[src/rtl/apb4_archinfo_ext.sv]
// apb4_archinfo_ext: APB4 architecture-information block.
// Holds a SYS word and NUM_ID identification words. It also provides a sticky
// write-lock, a 64-bit cycle counter with an atomic high-word snapshot,
// sticky error status and detection of unmapped addresses.
// Optional build macro: ARCHINFO_PSLVERR_EN. When it is defined, an erroneous
// access is answered with pslverr. When it is undefined, pslverr is tied low
// and the error is only recorded in STAT.WERR.
module apb4_archinfo_ext #(
  parameter int unsigned          NUM_ID  = 4,
  parameter logic [31:0]          SYS_VAL = 32'h0,
  parameter logic [NUM_ID*32-1:0] ID_VAL  = '0,
  parameter int unsigned          ADDR_W  = 8
) (
  input  logic              pclk,
  input  logic              preset,
  input  logic [ADDR_W-1:0] paddr,
  input  logic              psel,
  input  logic              penable,
  input  logic              pwrite,
  input  logic [31:0]       pwdata,
  output logic [31:0]       prdata,
  output logic              pready,
  output logic              pslverr
);

  localparam int unsigned IW = ADDR_W - 2;

  localparam logic [IW-1:0] IDX_SYS  = IW'(32'd0);
  localparam logic [IW-1:0] IDX_CTRL = IW'(32'd1);
  localparam logic [IW-1:0] IDX_STAT = IW'(32'd2);
  localparam logic [IW-1:0] IDX_CNTL = IW'(32'd3);
  localparam logic [IW-1:0] IDX_CNTH = IW'(32'd4);
  localparam int unsigned   IDX_ID0  = 32'd8;

  logic [31:0]       sys_r;
  logic [31:0]       id_r [NUM_ID];
  logic              lock_r;
  logic              cnt_en_r;
  logic              werr_r;
  logic [63:0]       cnt_r;
  logic [31:0]       shadow_hi_r;

  logic [IW-1:0]     idx_s;
  logic              access_s;
  logic              rd_s;
  logic              wr_ok_s;
  logic              is_sys_s, is_ctrl_s, is_stat_s, is_cntl_s, is_cnth_s, is_id_s;
  logic              mapped_s;
  logic              err_s;
  logic [NUM_ID-1:0] id_hit_s;
  logic [31:0]       id_rdata_s;
  logic [31:0]       rdata_s;
  logic              unused_ok_s;

  assign idx_s       = paddr[ADDR_W-1:2];
  assign unused_ok_s = ^paddr[1:0];
  assign access_s    = psel & penable;
  assign rd_s        = access_s & ~pwrite;

  assign is_sys_s  = (idx_s == IDX_SYS);
  assign is_ctrl_s = (idx_s == IDX_CTRL);
  assign is_stat_s = (idx_s == IDX_STAT);
  assign is_cntl_s = (idx_s == IDX_CNTL);
  assign is_cnth_s = (idx_s == IDX_CNTH);

  // ID window decode and read selection
  always_comb begin
    id_hit_s   = '0;
    id_rdata_s = 32'h0;
    for (int i = 0; i < NUM_ID; i++) begin
      id_hit_s[i] = (idx_s == IW'(IDX_ID0 + 32'(i)));
      id_rdata_s  = id_rdata_s | (id_hit_s[i] ? id_r[i] : 32'h0);
    end
  end

  assign is_id_s  = |id_hit_s;
  assign mapped_s = is_sys_s | is_ctrl_s | is_stat_s | is_cntl_s | is_cnth_s | is_id_s;

  // Error: unmapped access, locked write to SYS/ID, or write to a read-only counter word
  assign err_s = access_s & (~mapped_s
                           | (pwrite & lock_r & (is_sys_s | is_id_s))
                           | (pwrite & (is_cntl_s | is_cnth_s)));

  // An erroneous write never changes state
  assign wr_ok_s = access_s & pwrite & ~err_s;

  // Configuration registers: SYS, ID words, sticky LOCK and CNT_EN
  always_ff @(posedge pclk) begin
    if (preset) begin
      sys_r    <= SYS_VAL;
      lock_r   <= 1'b0;
      cnt_en_r <= 1'b0;
      for (int i = 0; i < NUM_ID; i++) begin
        id_r[i] <= ID_VAL[32*i +: 32];
      end
    end else begin
      if (wr_ok_s && is_sys_s) begin
        sys_r <= pwdata;
      end
      for (int i = 0; i < NUM_ID; i++) begin
        if (wr_ok_s && id_hit_s[i]) begin
          id_r[i] <= pwdata;
        end
      end
      if (wr_ok_s && is_ctrl_s) begin
        lock_r   <= lock_r | pwdata[0];
        cnt_en_r <= pwdata[1];
      end
    end
  end

  // Free-running 64-bit counter; a clear request beats the increment
  always_ff @(posedge pclk) begin
    if (preset) begin
      cnt_r <= 64'h0;
    end else if (wr_ok_s && is_ctrl_s && pwdata[2]) begin
      cnt_r <= 64'h0;
    end else if (cnt_en_r) begin
      cnt_r <= cnt_r + 64'd1;
    end
  end

  // Capture the high word when the low word is read, so a CNTL/CNTH pair is coherent
  always_ff @(posedge pclk) begin
    if (preset) begin
      shadow_hi_r <= 32'h0;
    end else if (rd_s && is_cntl_s) begin
      shadow_hi_r <= cnt_r[63:32];
    end
  end

  // Sticky write-error flag; a new error outranks a simultaneous clear
  always_ff @(posedge pclk) begin
    if (preset) begin
      werr_r <= 1'b0;
    end else if (err_s) begin
      werr_r <= 1'b1;
    end else if (wr_ok_s && is_stat_s && pwdata[1]) begin
      werr_r <= 1'b0;
    end
  end

  // Read data mux; zero outside a read access and for unmapped offsets
  always_comb begin
    rdata_s = 32'h0;
    if (rd_s) begin
      if (is_sys_s) begin
        rdata_s = sys_r;
      end else if (is_ctrl_s) begin
        rdata_s = {30'h0, cnt_en_r, lock_r};
      end else if (is_stat_s) begin
        rdata_s = {30'h0, werr_r, lock_r};
      end else if (is_cntl_s) begin
        rdata_s = cnt_r[31:0];
      end else if (is_cnth_s) begin
        rdata_s = shadow_hi_r;
      end else if (is_id_s) begin
        rdata_s = id_rdata_s;
      end else begin
        rdata_s = 32'h0;
      end
    end else begin
      rdata_s = 32'h0;
    end
  end

  assign prdata = rdata_s;
  assign pready = 1'b1;

`ifdef ARCHINFO_PSLVERR_EN
  assign pslverr = err_s;
`else
  assign pslverr = 1'b0;
`endif

endmodule

[config.mk]
export PLATFORM = ihp-sg13g2
export DESIGN_NAME = apb4_archinfo_ext
export DESIGN_NICKNAME = d
export VERILOG_FILES = /design/src/rtl/apb4_archinfo_ext.sv
export SDC_FILE = /design/constraint.sdc
export NUM_CORES = 1
export LEC_CHECK = 0
export BUFFER_PORTS_ARGS = -buffer_cell sg13g2_buf_2
export CORE_MARGIN = 20
export CORE_UTILIZATION = 30
export CTS_CLUSTER_DIAMETER = 100
export DETAILED_ROUTE_END_ITERATION = 7
export GPL_ROUTABILITY_DRIVEN = 1
export PLACE_DENSITY_LB_ADDON = 0.12
export SYNTH_ARGS = -nofsm -noshare
export SYNTH_HDL_FRONTEND = slang
export SYNTH_SLANG_ARGS = --single-unit
[constraint.sdc]
create_clock -name pclk -period 3.9 [get_ports pclk]
set_input_delay 0.39 -clock pclk [delete_from_list [all_inputs] [get_ports pclk]]
set_output_delay 0.39 -clock pclk [all_outputs]
set_load 0.005 [all_outputs]
[ihp-sg13g2_excerpts/config.mk]
# Some lines of ihp-sg13g2/config.mk
# A value set with ?= is a default, which the design's own settings replace.
export DONT_USE_CELLS += \
sg13g2_lgcp_1 \
sg13g2_sighold \
sg13g2_slgcp_1 \
sg13g2_dfrbp_2
export IO_PLACER_V ?= Metal2
export IO_PLACER_H ?= Metal3
export MIN_ROUTING_LAYER    ?= Metal2
export MAX_ROUTING_LAYER    ?= Metal5
[ihp-sg13g2_excerpts/tech.lef]
# Some lines of ihp-sg13g2/lef/sg13g2_tech.lef
LAYER Metal1
  TYPE ROUTING ;
  DIRECTION HORIZONTAL ;
  PITCH 0.42 ;
  WIDTH 0.16 ;
END Metal1
LAYER Metal2
  TYPE ROUTING ;
  DIRECTION VERTICAL ;
  PITCH 0.48 ;
  WIDTH 0.20 ;
END Metal2
LAYER Metal3
  TYPE ROUTING ;
  DIRECTION HORIZONTAL ;
  PITCH 0.42 ;
  WIDTH 0.20 ;
END Metal3
LAYER Metal4
  TYPE ROUTING ;
  DIRECTION VERTICAL ;
  PITCH 0.48 ;
  WIDTH 0.20 ;
END Metal4
LAYER Metal5
  TYPE ROUTING ;
  DIRECTION HORIZONTAL ;
  PITCH 0.42 ;
  WIDTH 0.20 ;
END Metal5
# Some lines of ihp-sg13g2/lef/sg13g2_stdcell.lef
SITE CoreSite
  CLASS CORE ;
  SIZE 0.48 BY 3.78 ;
END CoreSite
[ihp-sg13g2_excerpts/setRC.tcl]
# Some lines of ihp-sg13g2/setRC.tcl
# Resistance in kohm and capacitance in pF, per um of wire. Final timing uses extracted values instead.
set_layer_rc -layer Metal2 -resistance 2.53519E-03 -capacitance 1.69121E-04
set_layer_rc -layer Metal3 -resistance 1.54329E-03 -capacitance 1.82832E-04
set_layer_rc -layer Metal4 -resistance 6.31424E-04 -capacitance 1.66454E-04
set_layer_rc -layer Metal5 -resistance 6.84051E-04 -capacitance 8.57431E-05
set_wire_rc -signal -resistance 2.07259E-03 -capacitance 1.73072E-04
set_wire_rc -clock -resistance 2.48603E-03 -capacitance 1.44812E-04
[ihp-sg13g2_excerpts/cells.lib]
/* Parts of the Liberty data used for synthesis and timing (excerpt, values as in the source). It
   holds, for a selection of cell families, the type with the most instances after synthesis of run
   1. It also covers part of the worst setup path after synthesis of run 1. Delay tables are given
   for some arcs of that path. The other tables are samples, cut to their first index points. Other
   cells, attributes and tables are omitted. */
/* ihp-sg13g2/lib/sg13g2_stdcell_typ_1p20V_25C.lib */
library (sg13g2_stdcell_typ_1p20V_25C) {
  delay_model : table_lookup;
  capacitive_load_unit (1,pf);
  leakage_power_unit : "1pW";
  time_unit : "1ns";
  voltage_unit : "1V";
  input_threshold_pct_fall : 50;
  input_threshold_pct_rise : 50;
  nom_temperature : 25;
  nom_voltage : 1.2;
  output_threshold_pct_fall : 50;
  output_threshold_pct_rise : 50;
  slew_lower_threshold_pct_fall : 20;
  slew_lower_threshold_pct_rise : 20;
  slew_upper_threshold_pct_fall : 80;
  slew_upper_threshold_pct_rise : 80;
  operating_conditions (sg13g2_stdcell_typ_1p20V_25C) {
    process : 1;
    temperature : 25;
    voltage : 1.2;
  }
  power_lut_template (POWER_7x7ds1) {
    variable_1 : input_transition_time;
    variable_2 : total_output_net_capacitance;
  }
  lu_table_template (TIMING_DELAY_7x7ds1) {
    variable_1 : input_net_transition;
    variable_2 : total_output_net_capacitance;
  }
  power_lut_template (passive_POWER_7x1ds1) {
    variable_1 : input_transition_time;
  }
  cell (sg13g2_a21oi_1) {
    area : 9.072;
    cell_leakage_power : 114.477;
    pin (Y) {
      direction : "output";
      function : "!((A1*A2)+B1)";
    }
    pin (A1) {
      direction : "input";
      capacitance : 0.00301392;
    }
    pin (A2) {
      direction : "input";
      capacitance : 0.00304949;
    }
    pin (B1) {
      direction : "input";
      capacitance : 0.00287829;
    }
  }
  cell (sg13g2_and2_1) {
    area : 9.072;
    pin (X) {
      direction : "output";
      function : "(A*B)";
      timing () {
        related_pin : "B";
        timing_sense : positive_unate;
        timing_type : combinational;
        cell_rise (TIMING_DELAY_7x7ds1) {
          index_1 ("0.0186, 0.0966, 0.174, 0.3294, 0.6408, 1.263, 2.5074");
          index_2 ("0.001, 0.0234, 0.039, 0.0648, 0.108, 0.18, 0.3");
          values ( \
            "0.0708644, 0.139707, 0.183297, 0.254913, 0.374553, 0.573992, 0.906072", \
            "0.101782, 0.171414, 0.21506, 0.286705, 0.406499, 0.60576, 0.938076", \
            "0.12286, 0.19369, 0.237393, 0.309169, 0.428788, 0.628273, 0.960245", \
            "0.153264, 0.226618, 0.270243, 0.341977, 0.461873, 0.661303, 0.993491", \
            "0.194895, 0.275986, 0.319144, 0.390797, 0.510158, 0.709518, 1.04161", \
            "0.249501, 0.343695, 0.388548, 0.460117, 0.57928, 0.778562, 1.11102", \
            "0.321032, 0.436225, 0.485923, 0.559083, 0.679413, 0.879465, 1.2122" \
          );
        }
      }
    }
    pin (A) {
      direction : "input";
      capacitance : 0.00254256;
    }
    pin (B) {
      direction : "input";
      capacitance : 0.00253612;
    }
  }
  cell (sg13g2_buf_4) {
    area : 14.5152;
    pin (X) {
      direction : "output";
      function : "A";
      timing () {
        related_pin : "A";
        timing_sense : positive_unate;
        timing_type : combinational;
        cell_fall (TIMING_DELAY_7x7ds1) {
          index_1 ("0.0186, 0.0966, 0.174, 0.3294, 0.6408, 1.263, 2.5074");
          index_2 ("0.001, 0.0936, 0.156, 0.2592, 0.432, 0.72, 1.2");
          values ( \
            "0.0624446, 0.126646, 0.162059, 0.219971, 0.3164, 0.47678, 0.744084", \
            "0.0998451, 0.165055, 0.200625, 0.258456, 0.354944, 0.515315, 0.782426", \
            "0.124525, 0.191821, 0.227359, 0.285247, 0.381483, 0.541902, 0.809068", \
            "0.159644, 0.231784, 0.267445, 0.325087, 0.421314, 0.581694, 0.848629", \
            "0.206049, 0.287523, 0.324136, 0.381138, 0.476863, 0.636349, 0.903047", \
            "0.260422, 0.356317, 0.393672, 0.451581, 0.546171, 0.704788, 0.970741", \
            "0.316414, 0.433542, 0.476436, 0.536923, 0.632485, 0.792146, 1.05667" \
          );
        }
      }
    }
    pin (A) {
      direction : "input";
      capacitance : 0.00370215;
    }
  }
  cell (sg13g2_dfrbpq_1) {
    area : 48.9888;
    cell_leakage_power : 510.516;
    pin (Q) {
      direction : "output";
      function : "IQ";
    }
    pin (CLK) {
      direction : "input";
      capacitance : 0.00276968;
      internal_power () {
        rise_power (passive_POWER_7x1ds1) {
          index_1 ("0.0186, 0.0966");
          values ( \
            "0.0110468, 0.0106605" \
          );
        }
      }
    }
    pin (D) {
      direction : "input";
      capacitance : 0.00141962;
    }
    pin (RESET_B) {
      direction : "input";
      capacitance : 0.00508666;
    }
    ff (IQ,IQN) {
      clear : "RESET_B'";
      clocked_on : "CLK";
      next_state : "D";
    }
  }
  cell (sg13g2_nand2_1) {
    area : 7.2576;
    cell_leakage_power : 81.2456;
    pin (Y) {
      direction : "output";
      function : "!(A*B)";
    }
    pin (A) {
      direction : "input";
      capacitance : 0.00288593;
    }
    pin (B) {
      direction : "input";
      capacitance : 0.00297812;
    }
  }
  cell (sg13g2_o21ai_1) {
    area : 9.072;
    cell_leakage_power : 126.64;
    pin (Y) {
      direction : "output";
      function : "!((A1+A2)*B1)";
      internal_power () {
        related_pin : "B1";
        rise_power (POWER_7x7ds1) {
          index_1 ("0.0186, 0.0966, 0.174");
          index_2 ("0.001, 0.0234");
          values ( \
            "0.00172614, 0.00224959", \
            "0.00156982, 0.00200902", \
            "0.00172095, 0.00186158" \
          );
        }
      }
    }
    pin (A1) {
      direction : "input";
      capacitance : 0.00337155;
    }
    pin (A2) {
      direction : "input";
      capacitance : 0.0033406;
    }
    pin (B1) {
      direction : "input";
      capacitance : 0.00320963;
    }
  }
}
==> Word-level counts from Yosys, hierarchy flattened <==
Memory sizes are Yosys's and may differ from the RTL's.
Index checks and enable logic that the tools add are counted.
{ "op_classes": {"add_sub_neg": 1, "n_eq_ne": 8, "n_mux": 31, "bitwise_logic": 28, "reduce_logical": 14} }
{ "ops": {"columns": ["op", "n"], "rows": [
  ["32-bit two-way mux", 15],
  ["32-bit OR", 3],
  ["64-bit by 1-bit adder with 64-bit output (second input constant)", 1],
  ["6-bit by 4-bit == test with 1-bit output (second input constant)", 4],
  ["1-bit two-way mux", 16],
  ["1-bit OR", 14],
  ["6-bit by 2-bit == test with 1-bit output (second input constant)", 2],
  ["1-bit logical AND", 10],
  ["1-bit AND", 8],
  ["6-bit by 1-bit == test with 1-bit output (second input constant)", 1],
  ["6-bit by 3-bit == test with 1-bit output (second input constant)", 1],
  ["6-bit logical NOT", 1],
  ["4-bit OR reduction", 1],
  ["1-bit NOT", 3],
  ["2-bit nonzero test", 1],
  ["2-bit OR reduction", 1]
]} }
{ "totals": {"ff_bits": 131, "ramBits": 128, "output_inout_bits": 34, "memories": 1} }
{ "mem_list": {"columns": ["name", "words", "word_bits", "rd", "rd_clocked_by_memory_dff", "wr", "line", "source"], "rows": [
  ["id_r", 4, 32, 4, 0, 4, "36", "logic [31:0] id_r [NUM_ID];"]
]} }

==> Depth between registers and ports, before layout <==
Gate-level depths: netlist of run 1.
{ "depth": {"ltp_word": 17, "mapped_depth": 11, "ltp_nobuf": 5} }

==> Worst setup path after synthesis of run 1 <==
OpenSTA, ideal clock, no wires.
{ "synth_path": {"path_type": "input to output", "start": "input port paddr[4]", "end": "output port prdata[21]", "arrival_time_ns": 1.283, "path_slack_ns": 2.227, "stages": 9, "n_path_buf": 4, "cell_sequence": "buf_4 > nor4_1 > buf_2 > and2_1 > buf_2 > buf_2 > and2_1 > a221oi_1 > a21oi_1"} }
{ "synth_via": {"elab_chain_cells": 12} }
{ "synth_lines": {"columns": ["item", "line", "source"], "rows": [
  ["from (decl)", "16", "input logic [ADDR_W-1:0] paddr,"],
  ["6-bit by 4-bit == test with 1-bit output", "71", "id_hit_s[i] = (idx_s == IW'(IDX_ID0 + 32'(i)));"],
  ["32-bit two-way mux", "72", "id_rdata_s = id_rdata_s | (id_hit_s[i] ? id_r[i] : 32'h0);"],
  ["32-bit OR (3 in a row)", "72", null],
  ["32-bit two-way mux", "157", "end else if (is_id_s) begin"],
  ["32-bit two-way mux", "155", "end else if (is_cnth_s) begin"],
  ["32-bit two-way mux", "153", "end else if (is_cntl_s) begin"],
  ["32-bit two-way mux", "151", "end else if (is_stat_s) begin"],
  ["32-bit two-way mux", "149", "end else if (is_ctrl_s) begin"],
  ["32-bit two-way mux *", "147", "if (is_sys_s) begin"],
  ["32-bit two-way mux *", "146", "if (rd_s) begin"],
  ["to (decl)", "21", "output logic [31:0] prdata,"]
]} }
Every way passes the cells marked *; elsewhere a longest branch is shown, timed or not.

==> Worst setup path after layout of run 1 <==
{ "layout_path": {"start": "input port paddr[2]", "end": "output port prdata[27]"} }
Same word-level chain as after synthesis.

==> Cells and area after synthesis of run 1, for the excerpt's cell types <==
{ "synth_cell_usage": {"columns": ["cell_type", "n", "area_um2"], "rows": [
  ["dfrbpq_1", 259, 12688.1],
  ["nand2_1", 215, 1560.4],
  ["o21ai_1", 194, 1760.0],
  ["a21oi_1", 158, 1433.4],
  ["and2_1", 45, 408.2],
  ["buf_4", 13, 188.7],
  ["types not in the excerpt (30)", 706, 7595.6],
  ["total", 1590, 25634.3]
]} }

==> Worst setup path after synthesis of run 1, arc by arc <==
OpenSTA, ideal clock, no wires.
{ "synth_launch": {"path_type": "input to output", "port_arrival_ns": 0.3900} }
{ "synth_path_arcs": {"columns": ["cell_type", "arc", "edge_in_out", "in_slew_ns", "output_load_pF", "cell_delay_ns"], "rows": [
  ["buf_4", "A->X", "fall->fall", 0.0000, 0.0222, 0.0682],
  ["nor4_1", "C->Y", "fall->rise", 0.0313, 0.0052, 0.1517],
  ["buf_2", "A->X", "rise->rise", 0.1496, 0.0301, 0.1560],
  ["and2_1", "A->X", "rise->rise", 0.0747, 0.0027, 0.0946],
  ["buf_2", "A->X", "rise->rise", 0.0283, 0.0212, 0.0917],
  ["buf_2", "A->X", "rise->rise", 0.0544, 0.0259, 0.1117],
  ["and2_1", "B->X", "rise->rise", 0.0643, 0.0029, 0.0950],
  ["a221oi_1", "C1->Y", "rise->fall", 0.0272, 0.0030, 0.0328],
  ["a21oi_1", "A1->Y", "fall->rise", 0.0777, 0.0050, 0.0909]
]} }
{ "synth_capture": {"arrival_time_ns": 1.2825, "required_time_ns": 3.5100, "path_slack_ns": 2.2275} }

==> results of run 1 <==
==> cell usage in the layout (no fill, tap or decap), types with 30 or more instances in the layout <==
| master | count |
|---|---|
| or3_1 | 30 |
| o21ai_1 | 194 |
| a221oi_1 | 30 |
| and2_1 | 45 |
| nand4_1 | 185 |
| dfrbpq_1 | 259 |
| nor2_1 | 68 |
| tiehi | 260 |
| nand2_1 | 215 |
| buf_1 | 206 |
| mux2_1 | 33 |
| buf_2 | 76 |
| a22oi_1 | 35 |
| a21oi_1 | 158 |
| buf_16 | 50 |
==> registers in the layout (all words and copies together), names as in the netlist <==
signal and flops:
id_r 128, cnt_r 64, shadow_hi_r 32, werr_r 1, lock_r 1, sys_r 32
cnt_en_r 1
==> cell families after synthesis <==
logic type	count (synthesis)	share of synthesized area
AO/OA/AOI/OAI	420	0.158
XOR/XNOR	34	0.0193
buffers and inverters	208	0.0734
flip-flops	259	0.495
multiplexers	34	0.0248
other	2	0.000566
AND/OR/NAND/NOR	633	0.229
==> layer usage <==
| layer | track usage | share of wire | wire [um] |
|---|---|---|---|
| Metal5 | 0 | 0 | 0 |
| Metal2 | 0.170 | 0.51 | 31800 |
| Metal4 | 0.000229 | 0.014 | 847 |
| Metal3 | 0.126 | 0.48 | 29800 |
==> per-stage QoR <==
step                std cells  setup WS, ps  instance area (um^2)   util  hold slack (ps)
floorplan                1849          2230                 27500      -              272
CTS                      1982          1120                 30100  0.359              291
global placement         1932          1170                 27900  0.332              281
global route             1982           921                 30100  0.359              296
detailed placement       1932          1140                 27900  0.332              286
finish                   1982          1130                 30100  0.359              290
==> layout make-up <==
type,instances,share of cell area
Inverter,9,0.00163
Timing Repair Buffer,282,0.0725
Clock buffer,50,0.0753
Tie cell,261,0.0629
Sequential cell,259,0.421
Multi-Input combinational cell,1121,0.367
==> worst paths after layout <==
kind,endpoint,slack [ps],from,cells after the start
worst max-delay path,prdata[27],1130,paddr[2],11
worst min-delay path,id_r[3][24],290,id_r[3][24],2
worst max register to register,cnt_r[63],1870,cnt_en_r,6
worst min register to register,id_r[3][24],290,id_r[3][24],2
==> critical path, stage by stage <==
cell and delay, ps:
buf_2 60, buf_1 200, nor2_1 240, buf_1 260, and2_1 250, buf_1 210
buf_1 200, buf_1 190, a21oi_1 170, a21oi_1 110, buf_2 100
==> power by group <==
group          internal, mW  switching (mW)
combinational        0.0365           0.121
sequential             3.60        0.000530
clock                  1.86           0.904
==> impl_metrics.csv, run 1 <==
group,metric,value,unit
run_status,status,"completed",
floorplan,die_w,332,um
sta,drv_fanout,0,
synthesis,yosys_warnings,1,
sta,slew_violations,0,
grt,gr-usage-all-layers,0.0730,
detailed_routing,avgRoutedWirePerCell,31.5,um
clock_network,cts_hold_buffers,0,
run,max_cap_violations,0,
place,routabilityCongestion,0.487,
detailed_routing,antenna_left,0,
detailed_routing,via_per_inst,6.17,
critical_path,crit_type,"in -> out",
grt,grt_antenna_before_repair,0,
sta,period_share,0.711,
grt,overflow,0,
clock_network,clockRootBuffer,"buf_16",
clock_network,cts_inserted_buffers,42,
sta,rsz0062_at_grt,"no",
critical_path,startpoint_type,"primary input",
synthesis,yosys_most_used_dff,"dfrbpq_1",
floorplan,design.core.area,83800,um^2
clock_network,cts_setup_buffers,0,
cells_and_area,seq_area,12700,um^2
floorplan,start_util,0.306,
synthesis,yosysSeqAreaShare,0.495,
detailed_routing,route.vias.total,12200,
place,port-buffer-count,74,
critical_path,end_kind,"output port",
detailed_routing,first_pass_iters,4,
floorplan,die_y,332,um
synthesis,syn_area,25600,um^2
sta,timing.slew.headroom,0.676,
floorplan,rows,76,
detailed_routing,drtIter0Drc,554,
critical_path,cp.arrival,2380,ps
sta,hold_violations,0,
synthesis,yosysTopAreaCellShare,0.495,
power,p_total,6.53,mW
cells_and_area,drive_above_1_share,0.0656,
synthesis,synthTopCellsByCount,"259 x dfrbpq_1, 215 x nand2_1, 194 x o21ai_1, 185 x nand4_1, 158 x a21oi_1",
grt,grt_pass1_wl,93700,um
detailed_routing,postRouteWirelength,62500,um
cells_and_area,antenna_cells,0,
floorplan,nWellTaps,0,
clock_network,clk_pin_slew_worst_paths,20,ps
synthesis,ys_ff_latch,259,
sta,tightest_slew,812,ps
grt,grt_max_degree,9,
synthesis,yosysMostFrequentCell,"dfrbpq_1",
synthesis,synthCells,1590,
critical_path,worstPathRequired,3510,ps
clock_network,clock_latency,270,ps
sta,fin_crit,2770,ps
clock_network,h-tree-depth,3,
synthesis,synthTopCellsByArea,"dfrbpq_1 49%, nand4_1 7.9%, o21ai_1 6.9%",
critical_path,worst-path-max-fanout,8,
clock_network,clk_path_buf_depth,3,
floorplan,die_area,110000,um^2
cells_and_area,fillCellCount,5473,
detailed_routing,route.detailed.drc,0,
power,power_density,217,nW/um^2
cells_and_area,multi_input_comb_area,11100,um^2
worst_hold_path,worstHoldPathType,"reg -> reg",
sta,finalSetupViolations,0,
place,dpl.hpwl,49100,um
synthesis,yosys.area.top_type,"dfrbpq_1",
cells_and_area,nets,2021,
floorplan,pin_count,79,
clock_network,cts_resized,0,
grt,grt_pass1_vias,12800,
sta,max_freq,360,MHz
power,peakVddDrop,3210,uV
clock_network,cts.sinks,259,
synthesis,avgSynthCellArea,16.1,um^2
cells_and_area,area_growth,17.6,%
synthesis,yosysUniqueCellTypes,36,
clock_network,cts_tree,"built",
sta,final.setup_skew,6.83,ps
sta,setup_tns,0,ps
power,power_leakage,3460,nW
Note: power is estimated with default switching activity, not from simulation.
==> run 2: changes to the inputs <==
- clock period: 3.9 -> 2.39 ns (I/O delays scaled with it)
==> run 2 against run 1 <==
Compared with the run above: flip-flop and latch count is the same; sequential power grew 63%; non-clock buffer count grew 34; highest routed layer is now Metal5; via count grew 1.9%; die area is the same; final cell count grew 1.8%; sequential share of layout area shrank 0.49 points; first-iteration DRC count grew 12%; global-route usage grew 0.13 points; combinational power grew 66%.
==> impl_metrics.csv, run 2 (synthesis results as in run 1) <==
group,metric,value,unit
power,power_density,348,nW/um^2
detailed_routing,antenna_left,0,
run_status,status,"completed",
cells_and_area,antenna_cells,0,
floorplan,die_y,332,um
cells_and_area,largest_reg_flops,128,
power,swShare,0.156,
critical_path,worst-path-max-fanout,8,
critical_path,cpMostUsedCell,"buf_2",
clock_network,cts_inserted_buffers,42,
cells_and_area,nets,2055,
sta,slew_violations,0,
sta,max_freq,473,MHz
grt,grt_pass1_vias,13000,
grt,busiest_layer,"Metal2",
clock_network,cts_hold_buffers,0,
floorplan,start_util,0.306,
detailed_routing,drtIter0Drc,623,
clock_network,cts_resized,0,
grt,grt_antenna_before_repair,0,
floorplan,rows,76,
sta,rsz0062_at_grt,"no",
sta,setup_tns,0,ps
grt,grt_pass1_wl,95300,um
grt,grtUsagemetal2,0.174,
worst_hold_path,worstHoldPathType,"in -> reg",
critical_path,crit_path_top_delay_cell,"buf_1",
floorplan,design.core.area,83800,um^2
power,peakVddDrop,18300,uV
power,switching_power,1.66,mW
sta,period_share,0.885,
cells_and_area,final_cell_mix,"260 x tiehi, 259 x dfrbpq_1, 215 x nand2_1",
floorplan,die_w,332,um
detailed_routing,via_per_inst,6.18,
critical_path,startpoint_type,"primary input",
detailed_routing,route.vias.total,12500,
place,routabilityCongestion,0.487,
detailed_routing,first_pass_iters,5,
sta,timing.slew.headroom,0.800,
detailed_routing,wl_metal2,32000,um
clock_network,clk_pin_slew_worst_paths,20,ps
power,power_leakage,3450,nW
grt,overflow,0,
clock_network,cts_setup_buffers,0,
cells_and_area,top_regs,"id_r x128, cnt_r x64",
detailed_routing,dr_wl_metal3,30200,um
clock_network,cts_tree,"built",
grt,grt_util_metal4,0.000535,
power,pwr-share-clk,0.421,
floorplan,pin_count,79,
detailed_routing,route.metal4.wl,1260,um
floorplan,die_area,110000,um^2
sta,tightest_slew,502,ps
cells_and_area,area_growth,18.9,%
place,dpl.hpwl,50300,um
place,pre_cts_ws,269,ps
sta,layout_setup_ws,275,ps
detailed_routing,postRouteWirelength,63500,um
detailed_routing,avgRoutedWirePerCell,31.5,um
critical_path,r2r_slack,510,ps
sta,fin_crit,2110,ps
critical_path,cp_slowest_stage_delay,310,ps
power,pwr-share-seq,0.554,
critical_path,cp.arrival,1880,ps
run,max_cap_violations,0,
cells_and_area,drive_above_1_share,0.0838,
grt,grt_max_degree,9,
critical_path,cp_cell_sequence,"buf_2 > buf_2 > buf_1 > buf_1 > mux2_1 > a22oi_1 > nor2_1 > a21oi_1 > a21oi_1 > buf_2",
critical_path,end_kind,"output port",
power,intPower,8.95,mW
grt,gr-usage-all-layers,0.0743,
floorplan,nWellTaps,0,
place,port-buffer-count,74,
sta,drv_fanout,0,
clock_network,clockRootBuffer,"buf_16",
sta,hold_violations,0,
grt,globalRoutemetal3Util,0.127,
cells_and_area,final_common_cell,"tiehi",
critical_path,crit_type,"in -> out",
power,comb_power_share,0.025,
sta,final.setup_skew,5.95,ps
cells_and_area,largest-register,"id_r",
cells_and_area,fillCellCount,5415,
detailed_routing,route.detailed.drc,0,
clock_network,clk_path_buf_depth,3,
critical_path,worstPathRequired,2150,ps
clock_network,h-tree-depth,3,
clock_network,clock_latency,270,ps
sta,finalSetupViolations,0,
clock_network,cts.sinks,259,
==> run 2: changes by cell type in the layout (fill, tap and decap cells not counted), sizes merged <==
cell,delta
buf,+34
inv,+1
==> run 2: layout make-up <==
| cell class | instances | area, um^2 | area share |
|---|---|---|---|
| Multi-Input combinational cell | 1121 | 11100 | 0.362 |
| Clock inverter | 1 | 7.26 | 0.000238 |
| Sequential cell | 259 | 12700 | 0.416 |
| Tie cell | 261 | 1890 | 0.0621 |
| Inverter | 9 | 49.0 | 0.00161 |
| Clock buffer | 50 | 2250 | 0.0737 |
| Timing Repair Buffer | 316 | 2550 | 0.0838 |
==> run 2: final timing paths <==
check                           cells after the start        start          end
worst max-delay path                               10     paddr[2]   prdata[22]
worst min-delay path                                3   pwdata[18]  id_r[3][18]
worst min register to register                      2  id_r[2][15]  id_r[2][15]
worst max register to register                      7    cnt_r[12]    cnt_r[42]
==> run 2: worst max-delay path, delay by kind of cell <==
kind,cells,cell delay (ps)
buf+inv,5,960
compound gates,3,370
simple gates,1,70
mux,1,220
==> run 2: per-layer routing <==
layer | vias to the layer above | share of wire
Metal1 | 6518 | -
Metal2 | 5748 | 0.50
Metal3 | 197 | 0.48
Metal4 | 2 | 0.020
Metal5 | - | 0.00013
==> run 2: through the flow <==
stage	cells	instance area (um^2)	utilization	total power, mW	hold WS, ps
after CTS	2017	30500	0.364	10.7	138
final	2017	30500	0.364	10.6	185
after global placement	1966	28200	0.337	6.18	281
after detailed placement	1966	28200	0.337	6.18	285
after global routing	2017	30500	0.364	10.9	148
after floorplan	1849	27500	-	6.08	272
==> run 2: power groups by stage <==
stage	Sequential, mW	Combinational, mW	Clock [mW]
CTS	5.87	0.260	4.53
floorplan	5.92	0.154	0
finish	5.88	0.263	4.47
global placement	5.92	0.259	0
detailed placement	5.92	0.259	0
global route	5.87	0.298	4.70
==> run 3: changes to the inputs <==
- CORE_MARGIN: 20 -> 17
- CORE_UTILIZATION: 30 -> 54
- CTS_CLUSTER_SIZE: not set -> 5
==> run 3 against run 2 <==
Compared with the run above: power grew 6.8%; global-route usage grew 4.3 points; via count grew 3.6%; die area shrank 43%; hold slack lost 88 ps; maximum frequency grew 6.8%; critical path type unchanged; largest power group unchanged.
==> impl_metrics.csv, run 3 (synthesis results as in run 1) <==
group,metric,value,unit
detailed_routing,dr_wl_metal3,25400,um
critical_path,end_kind,"output port",
critical_path,worst-path-max-fanout,8,
clock_network,clk_pin_slew_worst_paths,20,ps
run,max_cap_violations,0,
clock_network,clockRootBuffer,"buf_8",
sta,fin_crit,1980,ps
critical_path,cp_cell_sequence,"buf_2 > nor4_1 > and2_1 > buf_1 > buf_1 > buf_1 > a21oi_1 > a21oi_1 > buf_2",
critical_path,cpMostUsedCell,"buf_1",
grt,grt_pass1_vias,12800,
grt,gr-usage-all-layers,0.117,
sta,final.setup_skew,8.86,ps
sta,timing.slew.headroom,0.841,
floorplan,rows,57,
cells_and_area,finalNonFillerCells,2016,
place,dpl.hpwl,44000,um
grt,overflow,0,
detailed_routing,wl_metal2,28400,um
grt,grt_max_degree,9,
clock_network,cts_resized,0,
floorplan,start_util,0.547,
detailed_routing,via_per_inst,6.40,
sta,rsz0062_at_grt,"no",
clock_network,cts_inserted_buffers,61,
critical_path,startpoint_type,"primary input",
clock_network,cts_tree,"built",
sta,max_freq,505,MHz
critical_path,cp_slowest_stage_delay,350,ps
clock_network,cts.sinks,259,
detailed_routing,route.detailed.drc,0,
cells_and_area,antenna_cells,0,
run_status,status,"completed",
detailed_routing,route.vias.total,12900,
detailed_routing,avgRoutedWirePerCell,27.9,um
place,routabilityCongestion,0.475,
detailed_routing,postRouteWirelength,56200,um
sta,slew_violations,0,
detailed_routing,drtIter0Drc,868,
cells_and_area,area_growth,20.3,%
power,power_leakage,1160,nW
clock_network,h-tree-depth,3,
place,port-buffer-count,74,
floorplan,pin_count,79,
grt,grt_pass1_wl,87000,um
detailed_routing,first_pass_iters,5,
sta,drv_fanout,0,
clock_network,clk_path_buf_depth,3,
worst_hold_path,worstHoldPathType,"in -> reg",
critical_path,cp.arrival,1740,ps
sta,setup_tns,0,ps
cells_and_area,largest-register,"id_r",
floorplan,nWellTaps,0,
cells_and_area,largest_reg_flops,128,
cells_and_area,nets,2058,
cells_and_area,top_regs,"id_r x128, cnt_r x64",
power,power_density,367,nW/um^2
power,p_total,11.3,mW
critical_path,worstPathRequired,2150,ps
grt,grt_antenna_before_repair,0,
sta,finalSetupViolations,0,
critical_path,crit_type,"in -> out",
sta,tightest_slew,399,ps
cells_and_area,drive_above_1_share,0.0804,
cells_and_area,final_common_cell,"tiehi",
floorplan,die_y,252,um
clock_network,cts_hold_buffers,0,
detailed_routing,route.metal4.wl,2360,um
critical_path,crit_path_top_delay_cell,"nor4_1",
cells_and_area,final_cell_mix,"260 x tiehi, 259 x dfrbpq_1, 215 x nand2_1",
sta,hold_violations,0,
place,dp_cells,1950,
clock_network,clock_latency,330,ps
power,peakVddDrop,6830,uV
detailed_routing,antenna_left,0,
floorplan,die_area,63400,um^2
floorplan,die_w,252,um
floorplan,design.core.area,46800,um^2
clock_network,cts_setup_buffers,0,
cells_and_area,fin_util,0.658,
sta,period_share,0.829,
-- run 3: area by class of cell --
class / count / area [um^2]
Fill cell: 2344 / 16000
Sequential cell: 259 / 12700
Multi-Input combinational cell: 1121 / 11100
Clock buffer: 65 / 2750
Timing Repair Buffer: 300 / 2410
Tie cell: 261 / 1890
Inverter: 9 / 49.0
Clock inverter: 1 / 5.44
-- run 3: per-stage QoR --
stage / cell area [um^2] / setup WS (ps) / hold WS (ps)
after floorplan: 27500 / 1020 / 272
after global placement: 28100 / 443 / 281
after detailed placement: 28100 / 418 / 285
after CTS: 30800 / 427 / 84.2
after global routing: 30800 / 272 / 82.7
final: 30800 / 409 / 97.1
-- run 3: worst max-delay path, delay by kind of cell --
kind | cells | cell delay, ps
AO/OA/AOI/OAI | 2 | 190
buffers and inverters | 5 | 700
AND/OR/NAND/NOR | 2 | 600
-- run 3: metal layers --
metal | share of wire | track usage | vias up
Metal1 | - | - | 6531
Metal2 | 0.51 | 0.283 | 5963
Metal3 | 0.45 | 0.190 | 411
Metal4 | 0.042 | 0.00357 | 6
Metal5 | 0.00059 | 0 | -
-- run 3: where the power goes --
part           switching [mW]  internal, mW  total, mW
logic                   0.194        0.0627      0.257
clock network            1.55          3.65       5.19
registers             0.00111          5.88       5.88
-- run 3: path summary, 6_finish.rpt --
check / start / end / slack (ps) / cells after the start
worst max-delay path: paddr[4] / prdata[26] / 410 / 9
worst min-delay path: preset / sys_r[0] / 100 / 2
worst max register to register: cnt_r[17] / cnt_r[54] / 590 / 7
worst min register to register: id_r[2][27] / id_r[2][27] / 290 / 2
